`config.mk`:
```
export PLATFORM = ihp-sg13g2
export DESIGN_NAME = m1rstreq
export DESIGN_NICKNAME = d
export VERILOG_FILES = /design/src/rtl/m1rstreq.sv
export SDC_FILE = /design/constraint.sdc
export NUM_CORES = 1
export LEC_CHECK = 0
export CORE_MARGIN = 22
export CORE_UTILIZATION = 44
export CTS_CLUSTER_SIZE = 7
export DETAILED_ROUTE_END_ITERATION = 8
export DONT_BUFFER_PORTS = 1
export HOLD_SLACK_MARGIN = 0.03
export SLEW_MARGIN = 20
export SYNTH_ARGS = -nofsm -noshare
export SYNTH_HDL_FRONTEND = slang
export SYNTH_SLANG_ARGS = --single-unit
```
`constraint.sdc`:
```
create_clock -name sys_clk -period 2.9 [get_ports sys_clk]
set_input_delay 0.145 -clock sys_clk [delete_from_list [all_inputs] [get_ports sys_clk]]
set_output_delay 0.145 -clock sys_clk [all_outputs]
set_load 0.01 [all_outputs]
```
`src/rtl/m1rstreq.sv`:
```
// Reset-request generator: merges debounced button, soft request and watchdog
// timeout into one fixed-length trigger_reset pulse plus a hold-off window.
module m1rstreq #(
  parameter logic [19:0] DEB_CYCLES = 20'd1000000,
  parameter int          WDT_WIDTH  = 32,
  parameter int          PULSE_LEN  = 16,
  parameter int          HOLDOFF    = 256
) (
  input  logic                 sys_clk,
  input  logic                 sys_rst_n,
  input  logic                 btn_n,
  input  logic                 soft_req,
  input  logic                 wdt_en,
  input  logic                 wdt_kick,
  input  logic [WDT_WIDTH-1:0] wdt_load,
  input  logic                 cause_clr,
  output logic                 trigger_reset,
  output logic [2:0]           reset_cause,
  output logic [WDT_WIDTH-1:0] wdt_count
);

  localparam int MAXC = (PULSE_LEN > HOLDOFF) ? PULSE_LEN : HOLDOFF;
  localparam int CW   = $clog2(MAXC) + 1;
  localparam logic [CW-1:0] PULSE_LAST = CW'(PULSE_LEN - 1);
  localparam logic [CW-1:0] HOLD_LAST  = CW'(HOLDOFF - 1);

  typedef enum logic [1:0] {
    IDLE,
    PULSE,
    HOLD
  } state_t;

  // ---------------- button synchronizer and debouncer ----------------
  logic        btn_s1;
  logic        btn_s2;
  logic        btn_deb;
  logic        btn_evt;
  logic [19:0] deb_cnt;

  always_ff @(posedge sys_clk or negedge sys_rst_n) begin
    if (!sys_rst_n) begin
      btn_s1  <= 1'b1;
      btn_s2  <= 1'b1;
      btn_deb <= 1'b1;
      deb_cnt <= '0;
      btn_evt <= 1'b0;
    end else begin
      btn_s1  <= btn_n;
      btn_s2  <= btn_s1;
      btn_evt <= 1'b0;
      if (btn_s2 == btn_deb) begin
        deb_cnt <= '0;
      end else if (deb_cnt == DEB_CYCLES - 20'd1) begin
        // Accept the new level; only the press edge (going low) is an event.
        deb_cnt <= '0;
        btn_deb <= btn_s2;
        btn_evt <= ~btn_s2;
      end else begin
        deb_cnt <= deb_cnt + 20'd1;
      end
    end
  end

  // ---------------- watchdog ----------------
  logic wdt_evt;

  always_ff @(posedge sys_clk or negedge sys_rst_n) begin
    if (!sys_rst_n) begin
      wdt_count <= '1;
      wdt_evt   <= 1'b0;
    end else begin
      wdt_evt <= 1'b0;
      if (!wdt_en || wdt_kick) begin
        wdt_count <= wdt_load;
      end else if (wdt_count == '0) begin
        wdt_evt   <= 1'b1;
        wdt_count <= wdt_load;
      end else begin
        wdt_count <= wdt_count - WDT_WIDTH'(1);
      end
    end
  end

  // ---------------- pulse / hold-off FSM ----------------
  state_t        state;
  state_t        state_next;
  logic [CW-1:0] cnt;
  logic [CW-1:0] cnt_next;
  logic          trig_next;
  logic [2:0]    cause_next;
  logic [2:0]    new_bits;

  assign new_bits = {wdt_evt, soft_req, btn_evt};

  always_ff @(posedge sys_clk or negedge sys_rst_n) begin
    if (!sys_rst_n) begin
      state         <= IDLE;
      cnt           <= '0;
      trigger_reset <= 1'b0;
      reset_cause   <= 3'b000;
    end else begin
      state         <= state_next;
      cnt           <= cnt_next;
      trigger_reset <= trig_next;
      reset_cause   <= cause_next;
    end
  end

  always_comb begin
    state_next = state;
    cnt_next   = cnt;
    trig_next  = 1'b0;
    cause_next = cause_clr ? 3'b000 : reset_cause;
    case (state)
      IDLE: begin
        if (|new_bits) begin
          // Clear and new bits in one cycle: the new set replaces the old.
          state_next = PULSE;
          cnt_next   = '0;
          trig_next  = 1'b1;
          cause_next = cause_next | new_bits;
        end
      end
      PULSE: begin
        if (cnt == PULSE_LAST) begin
          state_next = HOLD;
          cnt_next   = '0;
        end else begin
          cnt_next  = cnt + CW'(1);
          trig_next = 1'b1;
        end
      end
      HOLD: begin
        if (cnt == HOLD_LAST) begin
          state_next = IDLE;
          cnt_next   = '0;
        end else begin
          cnt_next = cnt + CW'(1);
        end
      end
      default: begin
        state_next = IDLE;
        cnt_next   = '0;
      end
    endcase
  end

endmodule
```
==> results of run 1 <==
cell usage after synthesis, types with 4 or more instances:
cell / n
xor2_1: 12
nand4_1: 20
nor4_1: 7
and4_1: 4
buf_1: 12
and3_1: 5
nor3_1: 10
xnor2_1: 35
nand3_1: 19
a21oi_1: 11
a22oi_1: 6
nor2_1: 37
nand2b_1: 10
a21o_1: 5
mux2_1: 23
dfrbpq_1: 72
inv_1: 63
or2_1: 4
o21ai_1: 21
and2_1: 7
nand2_1: 27
layer usage:
metal,share of wire [%],up-vias,global-route usage (%)
Metal5,0.031,-,0
Metal4,0.93,2,0
Metal3,45,32,9.577
Metal2,54,1367,14.60
Metal1,-,1573,-
power groups by stage:
| stage | registers, W | logic [W] | clock network, W |
|---|---|---|---|
| after global placement | 0.00151 | 0.000185 | 0 |
| after CTS | 0.00150 | 0.000241 | 0.000713 |
| after detailed placement | 0.00151 | 0.000187 | 0 |
| final | 0.00150 | 0.000246 | 0.000697 |
| after floorplan | 0.00149 | 0.000174 | 0 |
| after global routing | 0.00150 | 0.000274 | 0.000754 |
kinds of logic (layout without fill, tap and decap cells):
| family | Yosys count | after routing | synth area share [%] |
|---|---|---|---|
| AOI/OAI and AO/OA | 44 | 44 | 6.182 |
| xor gates and xnor gates | 47 | 47 | 9.731 |
| buffers and inverters | 80 | 150 | 8.023 |
| DFF | 72 | 72 | 50.31 |
| muxes | 23 | 23 | 5.953 |
| and+or+nand+nor | 155 | 155 | 19.80 |
metrics by stage:
step,total power [W],cell area [um2],setup slack [ps],util [%],hold slack (ps)
after global placement,0.001691,6857,1154,43.71,186.3
after floorplan,0.001660,7011,1490,-,183.6
after global routing,0.002532,8040,779.2,51.25,35.67
after detailed placement,0.001696,6857,1026,43.71,187.9
after CTS,0.002455,7945,805.1,50.65,39.06
final,0.002438,8040,899.1,51.25,55.44
worst paths after layout:
path | start | endpoint | cells after the start
worst min register to register | btn_s1 | btn_s2 | 0
worst max register to register | wdt_count[1] | wdt_count[26] | 7
min in group asynchronous | sys_rst_n | wdt_count[31] | 2
worst min-delay path | soft_req | trigger_reset | 4
max in group asynchronous | sys_rst_n | reset_cause[2] | 4
worst max-delay path | wdt_count[1] | wdt_count[26] | 7
cell usage in the layout, fill, tap and decap left out, types with 3 or more instances in the layout:
master | Yosys | layout
o21ai_1 | 21 | 21
xor2_1 | 12 | 12
and2_1 | 7 | 7
xnor2_1 | 35 | 35
nor3_1 | 10 | 10
and4_1 | 4 | 4
nor2b_1 | 3 | 3
and3_1 | 5 | 5
mux2_1 | 23 | 23
dfrbpq_1 | 72 | 72
a22oi_1 | 6 | 6
a21o_1 | 5 | 5
inv_1 | 63 | 71
nand4_1 | 20 | 20
nor4_1 | 7 | 7
nand2b_1 | 10 | 10
buf_1 | 12 | 22
nor2_1 | 37 | 37
dlygate4sd3_1 | 0 | 40
or2_1 | 4 | 4
nand3_1 | 19 | 19
buf_8 | 1 | 16
nand2_1 | 27 | 27
a21oi_1 | 11 | 11
registers in the layout, indices dropped and copies added, names as in the netlist:
name / flops
btn_deb: 1
btn_evt: 1
btn_s1: 1
btn_s2: 1
cnt: 9
deb_cnt: 20
reset_cause: 3
state: 2
trigger_reset: 1
wdt_count: 32
wdt_evt: 1
area by class of cell:
cell class,count,area [um2],area share (%)
flip-flops and latches,72,3527,43.87
clock buffers,17,391.9,4.875
multi-input cells,269,2921,36.33
clock inverters,8,43.55,0.5416
repair buffers,62,812.9,10.11
inverters,63,342.9,4.265
what timing repair did:
| item | CTS | global route |
|---|---|---|
| hold buffers | 40 | 0 |
| gates resized for setup | 0 | 0 |
| endpoints found under the hold margin | 108 | 0 |
critical path, stage by stage (launching register included):
cell	delay (ps)
dfrbpq_1	220
nand4_1	440
nor3_2	170
buf_1	190
nand4_1	230
o21ai_1	150
a22oi_1	80
dlygate4sd3_1	400
==> flow_metrics.py, run 1 <==
metrics = {
    "run_status": {
        "status": "finished with violations",
        "violations": "max-fanout violations",
    },
    "clock_network": {
        "cts_setup_buffers": 0,
        "cts_inserted_buffers": 17,
        "htree_levels": 4,
        "cts_buffer_depth": 2,
        "cts_root_buf": "buf_4",
        "cts_tree": "built",
        "cts_sinks": 72,
        "insertion_delay_ps": 330,
        "clk_pin_slew_worst_paths_ps": 30,
    },
    "floorplanning": {
        "die_area_um2": 28980,
        "rows": 33,
        "die_height_um": 170.2,
        "die_x_um": 170.2,
        "initial_core_util_pct": 44.69,
        "pin_count": 75,
        "core_area_um2": 15690,
        "nWellTaps": 0,
    },
    "layout": {
        "syn_to_final_growth_pct": 14.67,
        "layout.cells.non_filler": 491,
        "final.fill_count": 888,
        "diodes": 0,
        "nets": 524,
        "drive_gt1_share_pct": 3.870,
    },
    "synthesis": {
        "synth_top_area_share_pct": 50.31,
        "yosysTopAreaCell": "dfrbpq_1",
        "post_synth.cell_area_avg_um2": 16.65,
        "yosysWarnings": 1,
        "synth.area.top_cells": "dfrbpq_1 50%, xnor2_1 7.2%, mux2_1 6.0%",
        "synth_seq_cells": 72,
        "dominantRegCellSynth": "dfrbpq_1",
        "syn-num-nets": 460,
        "synth_cells": 421,
        "syn_area_um2": 7011,
        "ys_seq_area_share_pct": 50.31,
        "synthDistinctLibCells": 28,
    },
    "sta": {
        "slew_headroom_pct": 80.43,
        "rsz0062_at_grt": "no",
        "finalClockSkew_ps": 3.961,
        "fin_crit_sh_pct": 69.00,
        "setup-violations-final": 0,
        "hold_viol": 0,
        "worstMarginPinSlew_ps": 490.7,
        "drv_fanout": 1,
        "fmaxAchievable_ghz": 0.4998,
        "slew_violations": 0,
        "period_minus_slack_ps": 2001,
        "fin_tns_setup_ps": 0,
    },
    "grt": {
        "grt_max_degree": 73,
        "grt_pass1_wl_um": 19090,
        "grt_pass1_vias": 2992,
        "overflow": 0,
        "antenna_found_initial": 0,
        "gr-usage-all-layers_pct": 5.899,
    },
    "power_and_ir_drop": {
        "swShare_pct": 18.83,
        "p_sw_w": 0.0004592,
        "leakage_nw": 522.8,
        "power_density_nw_per_um2": 303.3,
        "power_frac_comb_pct": 10.1,
        "peakVddDrop_mv": 3.815,
        "p_int_w": 0.001979,
        "seqPwrFrac_pct": 61.4,
        "p_clk_share_pct": 28.6,
    },
    "placement": {
        "io_buffers": 0,
        "placed_cells": 413,
        "dpl.hpwl_um": 8699,
        "gp_congestion": 0.5442,
    },
    "drt": {
        "drt-initial-drc-count": 122,
        "wl_metal2_um": 6838,
        "wl_metal3_um": 5769,
        "drc": 0,
        "wl_metal4_um": 118,
        "firstDrtPassIters": 4,
        "wl_um": 12730,
        "ant_nets": 0,
        "vias": 2974,
        "wire_per_inst_um": 25.93,
        "vias_per_cell": 6.057,
    },
    "worst_setup_path": {
        "end_kind": "register",
        "crit_type": "register to register",
        "reg2reg_slack_ps": 900,
        "arrival_ps": 2220,
        "crit_fanout": 8,
        "critPathRequiredTime_ps": 3120,
        "cp-start-kind": "register",
    },
    "worst_hold_path": {
        "hold_path.class": "input pin to register",
    },
    "flow_run": {
        "drv_cap": 0,
    },
}
No activity file was read; power rests on OpenSTA's default activity.
==> run 2, diff against run 1 <==
Settings changed: ABC_AREA from default to 1.
Clock period 2.9 ns to 1.8 ns, I/O delays scaled along.
==> run 2 against run 1 <==
Net effect:
- the run ends with max-fanout violations, negative setup slack unresolved
- flip-flop and latch count stayed put
- utilization grew 7.2 points
- combinational power is 20% higher
- clock skew shrank 1.2 ps
- clock-buffer cell count rose by 6
- first-iteration DRC count increased by 51%
- synthesized area is 2.0% lower
- hold slack better by 1.8 ps
- register-to-register slack lost 1200 ps
- total power rose by 52%
- via count rose by 12%
==> flow_metrics.py, run 2 <==
metrics = {
    "synthesis": {
        "syn_area_um2": 6873,
        "synth-xor-area-share_pct": 4.224,
        "yosysWarnings": 1,
        "synth_seq_cells": 72,
        "dominantRegCellSynth": "dfrbpq_1",
        "synth-simple-area-share_pct": 31.60,
        "synthTopCellsByCount": "72 x dfrbpq_1, 72 x inv_1, 45 x nand2_1",
        "post_synth.cell_area_avg_um2": 15.41,
        "synth_top_area_share_pct": 51.32,
        "synth_compound_area_share_pct": 4.250,
        "ys_seq_area_share_pct": 51.32,
        "synthDistinctLibCells": 26,
        "yosysTopAreaCell": "dfrbpq_1",
        "synth_comb_area_leader": "simple AND/OR/NAND/NOR gates",
        "syn-num-nets": 485,
        "muxShareOfSynthArea_pct": 0,
        "synth_cells": 446,
        "synth.area.top_cells": "dfrbpq_1 51%, inv_1 5.7%, nand3_1 5.7%",
    },
    "drt": {
        "wl_metal3_um": 6084,
        "firstDrtPassIters": 4,
        "drc": 0,
        "drt-initial-drc-count": 184,
        "wl_metal4_um": 383,
        "ant_nets": 0,
        "vias_per_cell": 5.553,
        "wl_um": 13980,
        "vias": 3343,
        "wl_metal2_um": 7510,
        "wire_per_inst_um": 23.22,
    },
    "sta": {
        "slew_violations": 0,
        "fin_crit_sh_pct": 117.0,
        "finalClockSkew_ps": 2.720,
        "worstMarginPinSlew_ps": 349.1,
        "slew_headroom_pct": 86.08,
        "rsz0062_at_grt": "yes",
        "drv_fanout": 1,
        "hold_viol": 0,
        "period_minus_slack_ps": 2107,
        "fin_ws_ps": -306.8,
        "fin_tns_setup_ps": -9032,
        "fmaxAchievable_ghz": 0.4747,
        "setup-violations-final": 33,
    },
    "placement": {
        "io_buffers": 0,
        "placed_cells": 491,
        "dpl.hpwl_um": 9634,
        "place_area_um2": 7221,
        "gp_congestion": 0.5649,
    },
    "floorplanning": {
        "pin_count": 75,
        "initial_core_util_pct": 45.53,
        "die_height_um": 169.0,
        "nWellTaps": 0,
        "die_area_um2": 28550,
        "die_x_um": 169.0,
        "rows": 32,
        "core_area_um2": 15100,
    },
    "layout": {
        "fin_util_pct": 58.47,
        "drive_gt1_share_pct": 17.61,
        "fin_area_um2": 8827,
        "regArea_um2": 3536,
        "syn_to_final_growth_pct": 28.43,
        "reg_top3": "wdt_count (32), deb_cnt (20), cnt (9)",
        "multiInputGateArea_um2": 2843,
        "largest_register_ffs": 32,
        "layout.cells.non_filler": 602,
        "regMostFlops": "wdt_count",
        "final.fill_count": 784,
        "diodes": 0,
        "final_cell_mix": "93 x buf_1, 75 x inv_1, 67 x dfrbpq_1",
        "final_common_cell": "buf_1",
        "nets": 629,
    },
    "clock_network": {
        "cts_sinks": 72,
        "insertion_delay_ps": 330,
        "cts_root_buf": "buf_4",
        "htree_levels": 4,
        "cts_buffer_depth": 2,
        "cts_tree": "built",
        "clk_pin_slew_worst_paths_ps": 30,
        "cts_inserted_buffers": 17,
    },
    "grt": {
        "grt_pass1_wl_um": 21770,
        "grt_max_degree": 73,
        "gr-usage-all-layers_pct": 6.671,
        "overflow": 0,
        "antenna_found_initial": 0,
        "grt_pass1_vias": 3331,
    },
    "power_and_ir_drop": {
        "peakVddDrop_mv": 4.540,
        "power_frac_comb_pct": 8.0,
        "p_clk_share_pct": 31.9,
        "p_sw_w": 0.0006429,
        "leakage_nw": 457.0,
        "p_int_w": 0.003055,
        "power_density_nw_per_um2": 419.0,
        "seqPwrFrac_pct": 60.2,
        "swShare_pct": 17.38,
    },
    "flow_run": {
        "drv_cap": 0,
    },
    "worst_hold_path": {
        "hold_path.class": "input pin to register",
        "hold_depth": 3,
    },
    "worst_setup_path": {
        "cpMostUsedCell": "nor3_2",
        "cp-start-kind": "register",
        "slowest_stage": "dfrbpq_2",
        "crit_fanout": 8,
        "critPathRequiredTime_ps": 2010,
        "end_kind": "register",
        "reg2reg_depth": 16,
        "max_stage_delay_ps": 190,
        "crit_type": "register to register",
        "arrival_ps": 2320,
        "path_cells": "nand2_2 -> nor3_2 -> nand4_1 -> nor3_2 -> nand4_1 -> nor3_2 -> nand4_1 -> nor3_2 -> nand3_1 -> nor3_2 -> nand3_1 -> buf_2 -> buf_8 -> buf_16 -> nand3_1 -> nand2_1",
    },
    "run_status": {
        "violations": "max-fanout violations, negative setup slack",
        "status": "finished with violations",
    },
}
[run 2: cell families after synthesis]
kind of cell    Yosys count
simple gates            236
xor+xnor                 20
compound gates           32
buf+inv                  86
flops                    72
[run 2: power by group through the flow]
stage                     clock network, W  logic [W]  registers [W]
final                              0.00118   0.000294        0.00223
after global routing               0.00127   0.000325        0.00223
after CTS                          0.00120   0.000282        0.00223
after detailed placement                 0   0.000206        0.00224
after global placement                   0   0.000202        0.00224
after floorplan                          0   0.000154        0.00224
[run 2: critical path: cells and delay by family (launching register included)]
kind / cells / cell delay (ps)
flops: 1 / 190
simple gates: 13 / 1510
buf+inv: 3 / 290
[run 2: layer usage]
layer	track usage, %	up-vias	share of wire [%]
Metal5	0	-	0
Metal4	0	0	2.7
Metal3	10.05	75	44
Metal2	17.52	1503	54
Metal1	-	1765	-
[run 2: path summary, 6_finish.rpt]
path / start / to / slack, ps
setup / recovery: wdt_count[1] / wdt_count[23] / -310
hold / removal: wdt_en / wdt_count[24] / 60
setup reg to reg: wdt_count[1] / wdt_count[23] / -310
hold reg to reg: btn_s1 / btn_s2 / 190
max in group asynchronous: sys_rst_n / deb_cnt[17] / 820
min in group asynchronous: sys_rst_n / wdt_count[13] / 390
[run 2: timing repair]
| item | CTS | global route |
|---|---|---|
| pin swaps | 7 | 29 |
| gates resized for setup | 9 | 25 |
| setup endpoints to repair | 35 | 37 |
| hold endpoints to repair | 108 | 0 |
| hold buffers | 37 | 0 |
| setup buffers | 25 | 10 |
[run 2: area by class of cell]
type / instances / share of cell area [%]
Clock buffer: 23 / 4.933
Clock inverter: 8 / 0.4933
Inverter: 74 / 4.748
Multi-Input combinational cell: 288 / 32.21
Sequential cell: 72 / 40.06
Timing Repair Buffer: 137 / 17.55
[run 2: metrics by stage]
step / hold WS, ps / total power, W / setup slack (ps)
after CTS: 46.51 / 0.003718 / -243.2
after global routing: 44.22 / 0.003825 / -456.6
after detailed placement: 143.7 / 0.002450 / -259.8
after floorplan: 140.8 / 0.002394 / -532.6
after global placement: 142.6 / 0.002445 / -115.7
final: 57.24 / 0.003699 / -306.8
==> run 3, diff against run 2 <==
Settings changed: CORE_UTILIZATION 44 to 56, PLACE_DENSITY from default to 0.78.
==> run 3 against run 2 <==
Net effect:
- the flow still finishes with violations (max-fanout violations, negative setup slack)
- worst setup slack lost 24 ps
- sequential share of layout area fell by 0.22 points
- via count grew 4.9%
- flip-flop and latch count is the same
- wire length increased by 4.4%
- critical path type unchanged
- critical endpoint is now wdt_count[18]
- highest routed layer unchanged
==> flow_metrics.py, run 3 (same netlist as run 2, synthesis figures left out) <==
metrics = {
    "run_status": {
        "status": "finished with violations",
        "violations": "max-fanout violations, negative setup slack",
    },
    "worst_setup_path": {
        "regToRegStartpoint": "wdt_count[1]",
        "crit_end": "wdt_count[18]",
        "reg2reg_to": "wdt_count[18]",
        "critical_path_depth": 15,
        "crit_type": "register to register",
        "reg2reg_depth": 15,
        "path_buf_inv": 1,
        "setup.worst_path.start": "wdt_count[1]",
        "end_kind": "register",
        "cpMostUsedCell": "nor3_2",
        "critPathRequiredTime_ps": 2020,
        "max_stage_delay_ps": 190,
        "reg2reg_slack_ps": -330,
        "crit_fanout": 8,
        "crit_family": "simple AND/OR/NAND/NOR gates",
        "cp-start-kind": "register",
        "arrival_ps": 2350,
        "path_cells": "nand2_2 -> nor3_2 -> nand4_1 -> nor3_2 -> nand4_1 -> nor3_2 -> nand4_1 -> nor3_2 -> nand3_1 -> nor3_2 -> nand3_1 -> nand2_2 -> buf_8 -> nand2b_1 -> nand2_1",
        "slowest_stage": "dfrbpq_2",
    },
    "layout": {
        "drive_gt1_share_pct": 17.42,
        "regMostFlops": "wdt_count",
        "reg_top3": "wdt_count (32), deb_cnt (20), cnt (9)",
        "regArea_um2": 3534,
        "final_common_cell": "buf_1",
        "multiInputGateArea_um2": 2854,
        "syn_to_final_growth_pct": 29.07,
        "layout.cells.non_filler": 620,
        "fin_util_pct": 73.30,
        "diodes": 0,
        "largest_register_ffs": 32,
        "final_cell_mix": "109 x buf_1, 75 x inv_1, 68 x dfrbpq_1",
        "nets": 653,
        "final.fill_count": 506,
    },
    "floorplanning": {
        "rows": 29,
        "core_area_um2": 12100,
        "die_height_um": 154.8,
        "die_x_um": 154.8,
        "pin_count": 75,
        "nWellTaps": 0,
        "initial_core_util_pct": 56.79,
        "die_area_um2": 23960,
    },
    "sta": {
        "fin_crit_sh_pct": 118.4,
        "period_minus_slack_ps": 2131,
        "rsz0062_at_grt": "yes",
        "whs_ps": 60.19,
        "fin_ws_ps": -331.0,
        "drv_fanout": 1,
        "worstMarginPinSlew_ps": 329.8,
        "finalClockSkew_ps": 3.852,
        "fmaxAchievable_ghz": 0.4693,
        "hold_viol": 0,
        "setup-violations-final": 33,
        "slew_headroom_pct": 86.85,
        "slew_violations": 0,
    },
    "placement": {
        "gp_congestion": 0.5473,
        "post-place-ws_ps": -222.4,
        "dpl.hpwl_um": 9665,
        "placed_cells": 490,
        "io_buffers": 0,
    },
    "power_and_ir_drop": {
        "p_int_w": 0.003018,
        "peakVddDrop_mv": 6.584,
        "p_clk_share_pct": 30.7,
        "total_power_w": 0.003641,
        "power_density_nw_per_um2": 410.5,
        "seqPwrFrac_pct": 61.2,
        "swShare_pct": 17.12,
        "power_frac_comb_pct": 8.2,
        "p_sw_w": 0.0006234,
        "leakage_nw": 275.6,
    },
    "flow_run": {
        "drv_cap": 0,
    },
    "drt": {
        "wire_per_inst_um": 23.53,
        "drc": 0,
        "drt-initial-drc-count": 207,
        "vias_per_cell": 5.656,
        "firstDrtPassIters": 4,
        "ant_nets": 0,
        "wl_um": 14590,
        "vias": 3507,
    },
    "grt": {
        "overflow": 0,
        "grt_pass1_wl_um": 22140,
        "antenna_found_initial": 0,
        "grt_pass1_vias": 3448,
        "grt_max_degree": 73,
        "gr-usage-all-layers_pct": 8.189,
    },
    "clock_network": {
        "cts_sinks": 72,
        "cts_inserted_buffers": 17,
        "cts_tree": "built",
        "insertion_delay_ps": 340,
        "cts_buffer_depth": 2,
        "cts_root_buf": "buf_4",
        "htree_levels": 4,
        "clk_pin_slew_worst_paths_ps": 30,
    },
    "worst_hold_path": {
        "hold_path.class": "input pin to register",
    },
}
==> run 3: worst register-to-register path: cells and delay by family, from the launching register on <==
kind                   cells  stage delay [ps]
buffers and inverters      1              120
DFF                        1              190
and+or+nand+nor           14             1710
==> run 3: what timing repair did <==
action / CTS / global route
gates resized for setup: 8 / 21
endpoints found under the hold margin: 108 / 0
setup buffers: 45 / 18
hold buffers: 38 / 0
endpoints found under the setup margin: 35 / 37
pin swaps: 10 / 24
==> run 3: worst min-delay path by stage <==
| stage | start | end | cells after the start |
|---|---|---|---|
| after global placement | btn_n | btn_s1 | 1 |
| final | wdt_en | wdt_count[27] | 3 |
| after CTS | wdt_en | wdt_count[26] | 3 |
| after detailed placement | btn_n | btn_s1 | 1 |
| after global routing | wdt_en | wdt_count[27] | 3 |
| after floorplan | btn_n | btn_s1 | 1 |
==> run 3: layout make-up <==
type	instances	area share, %
timing repair buffer	161	18.39
inverter	74	4.684
sequential	72	39.84
clock buffer	17	4.418
multi-input combinational	288	32.17
clock inverter	8	0.4909
==> run 3: per-stage QoR <==
| stage | instance area (um2) | TNS (ps) |
|---|---|---|
| 6_report | 8871 | -9748 |
| 5_1_grt | 8871 | -16120 |
| 4_1_cts | 8626 | -20080 |
| 3_5_place_dp | 7214 | -6268 |
| 3_3_place_gp | 7214 | -1983 |
| 2_1_floorplan | 6938 | -16770 |
==> run 3: layer usage <==
layer / GRT usage [%] / vias to the layer above / part of all wire [%] / wire length (um)
Metal1: - / 1826 / - / -
Metal2: 22.79 / 1586 / 55 / 8035
Metal3: 11.16 / 95 / 41 / 5936
Metal4: 0.3083 / 0 / 4.2 / 619
Metal5: 0 / - / 0 / 0
==> run 3: power by group through the flow <==
stage / Sequential, W / Clock, W / Combinational [W]
global placement: 0.00224 / 0 / 0.000199
detailed placement: 0.00224 / 0 / 0.000205
global route: 0.00223 / 0.00119 / 0.000325
finish: 0.00223 / 0.00112 / 0.000298
CTS: 0.00223 / 0.00113 / 0.000283
floorplan: 0.00224 / 0 / 0.000154
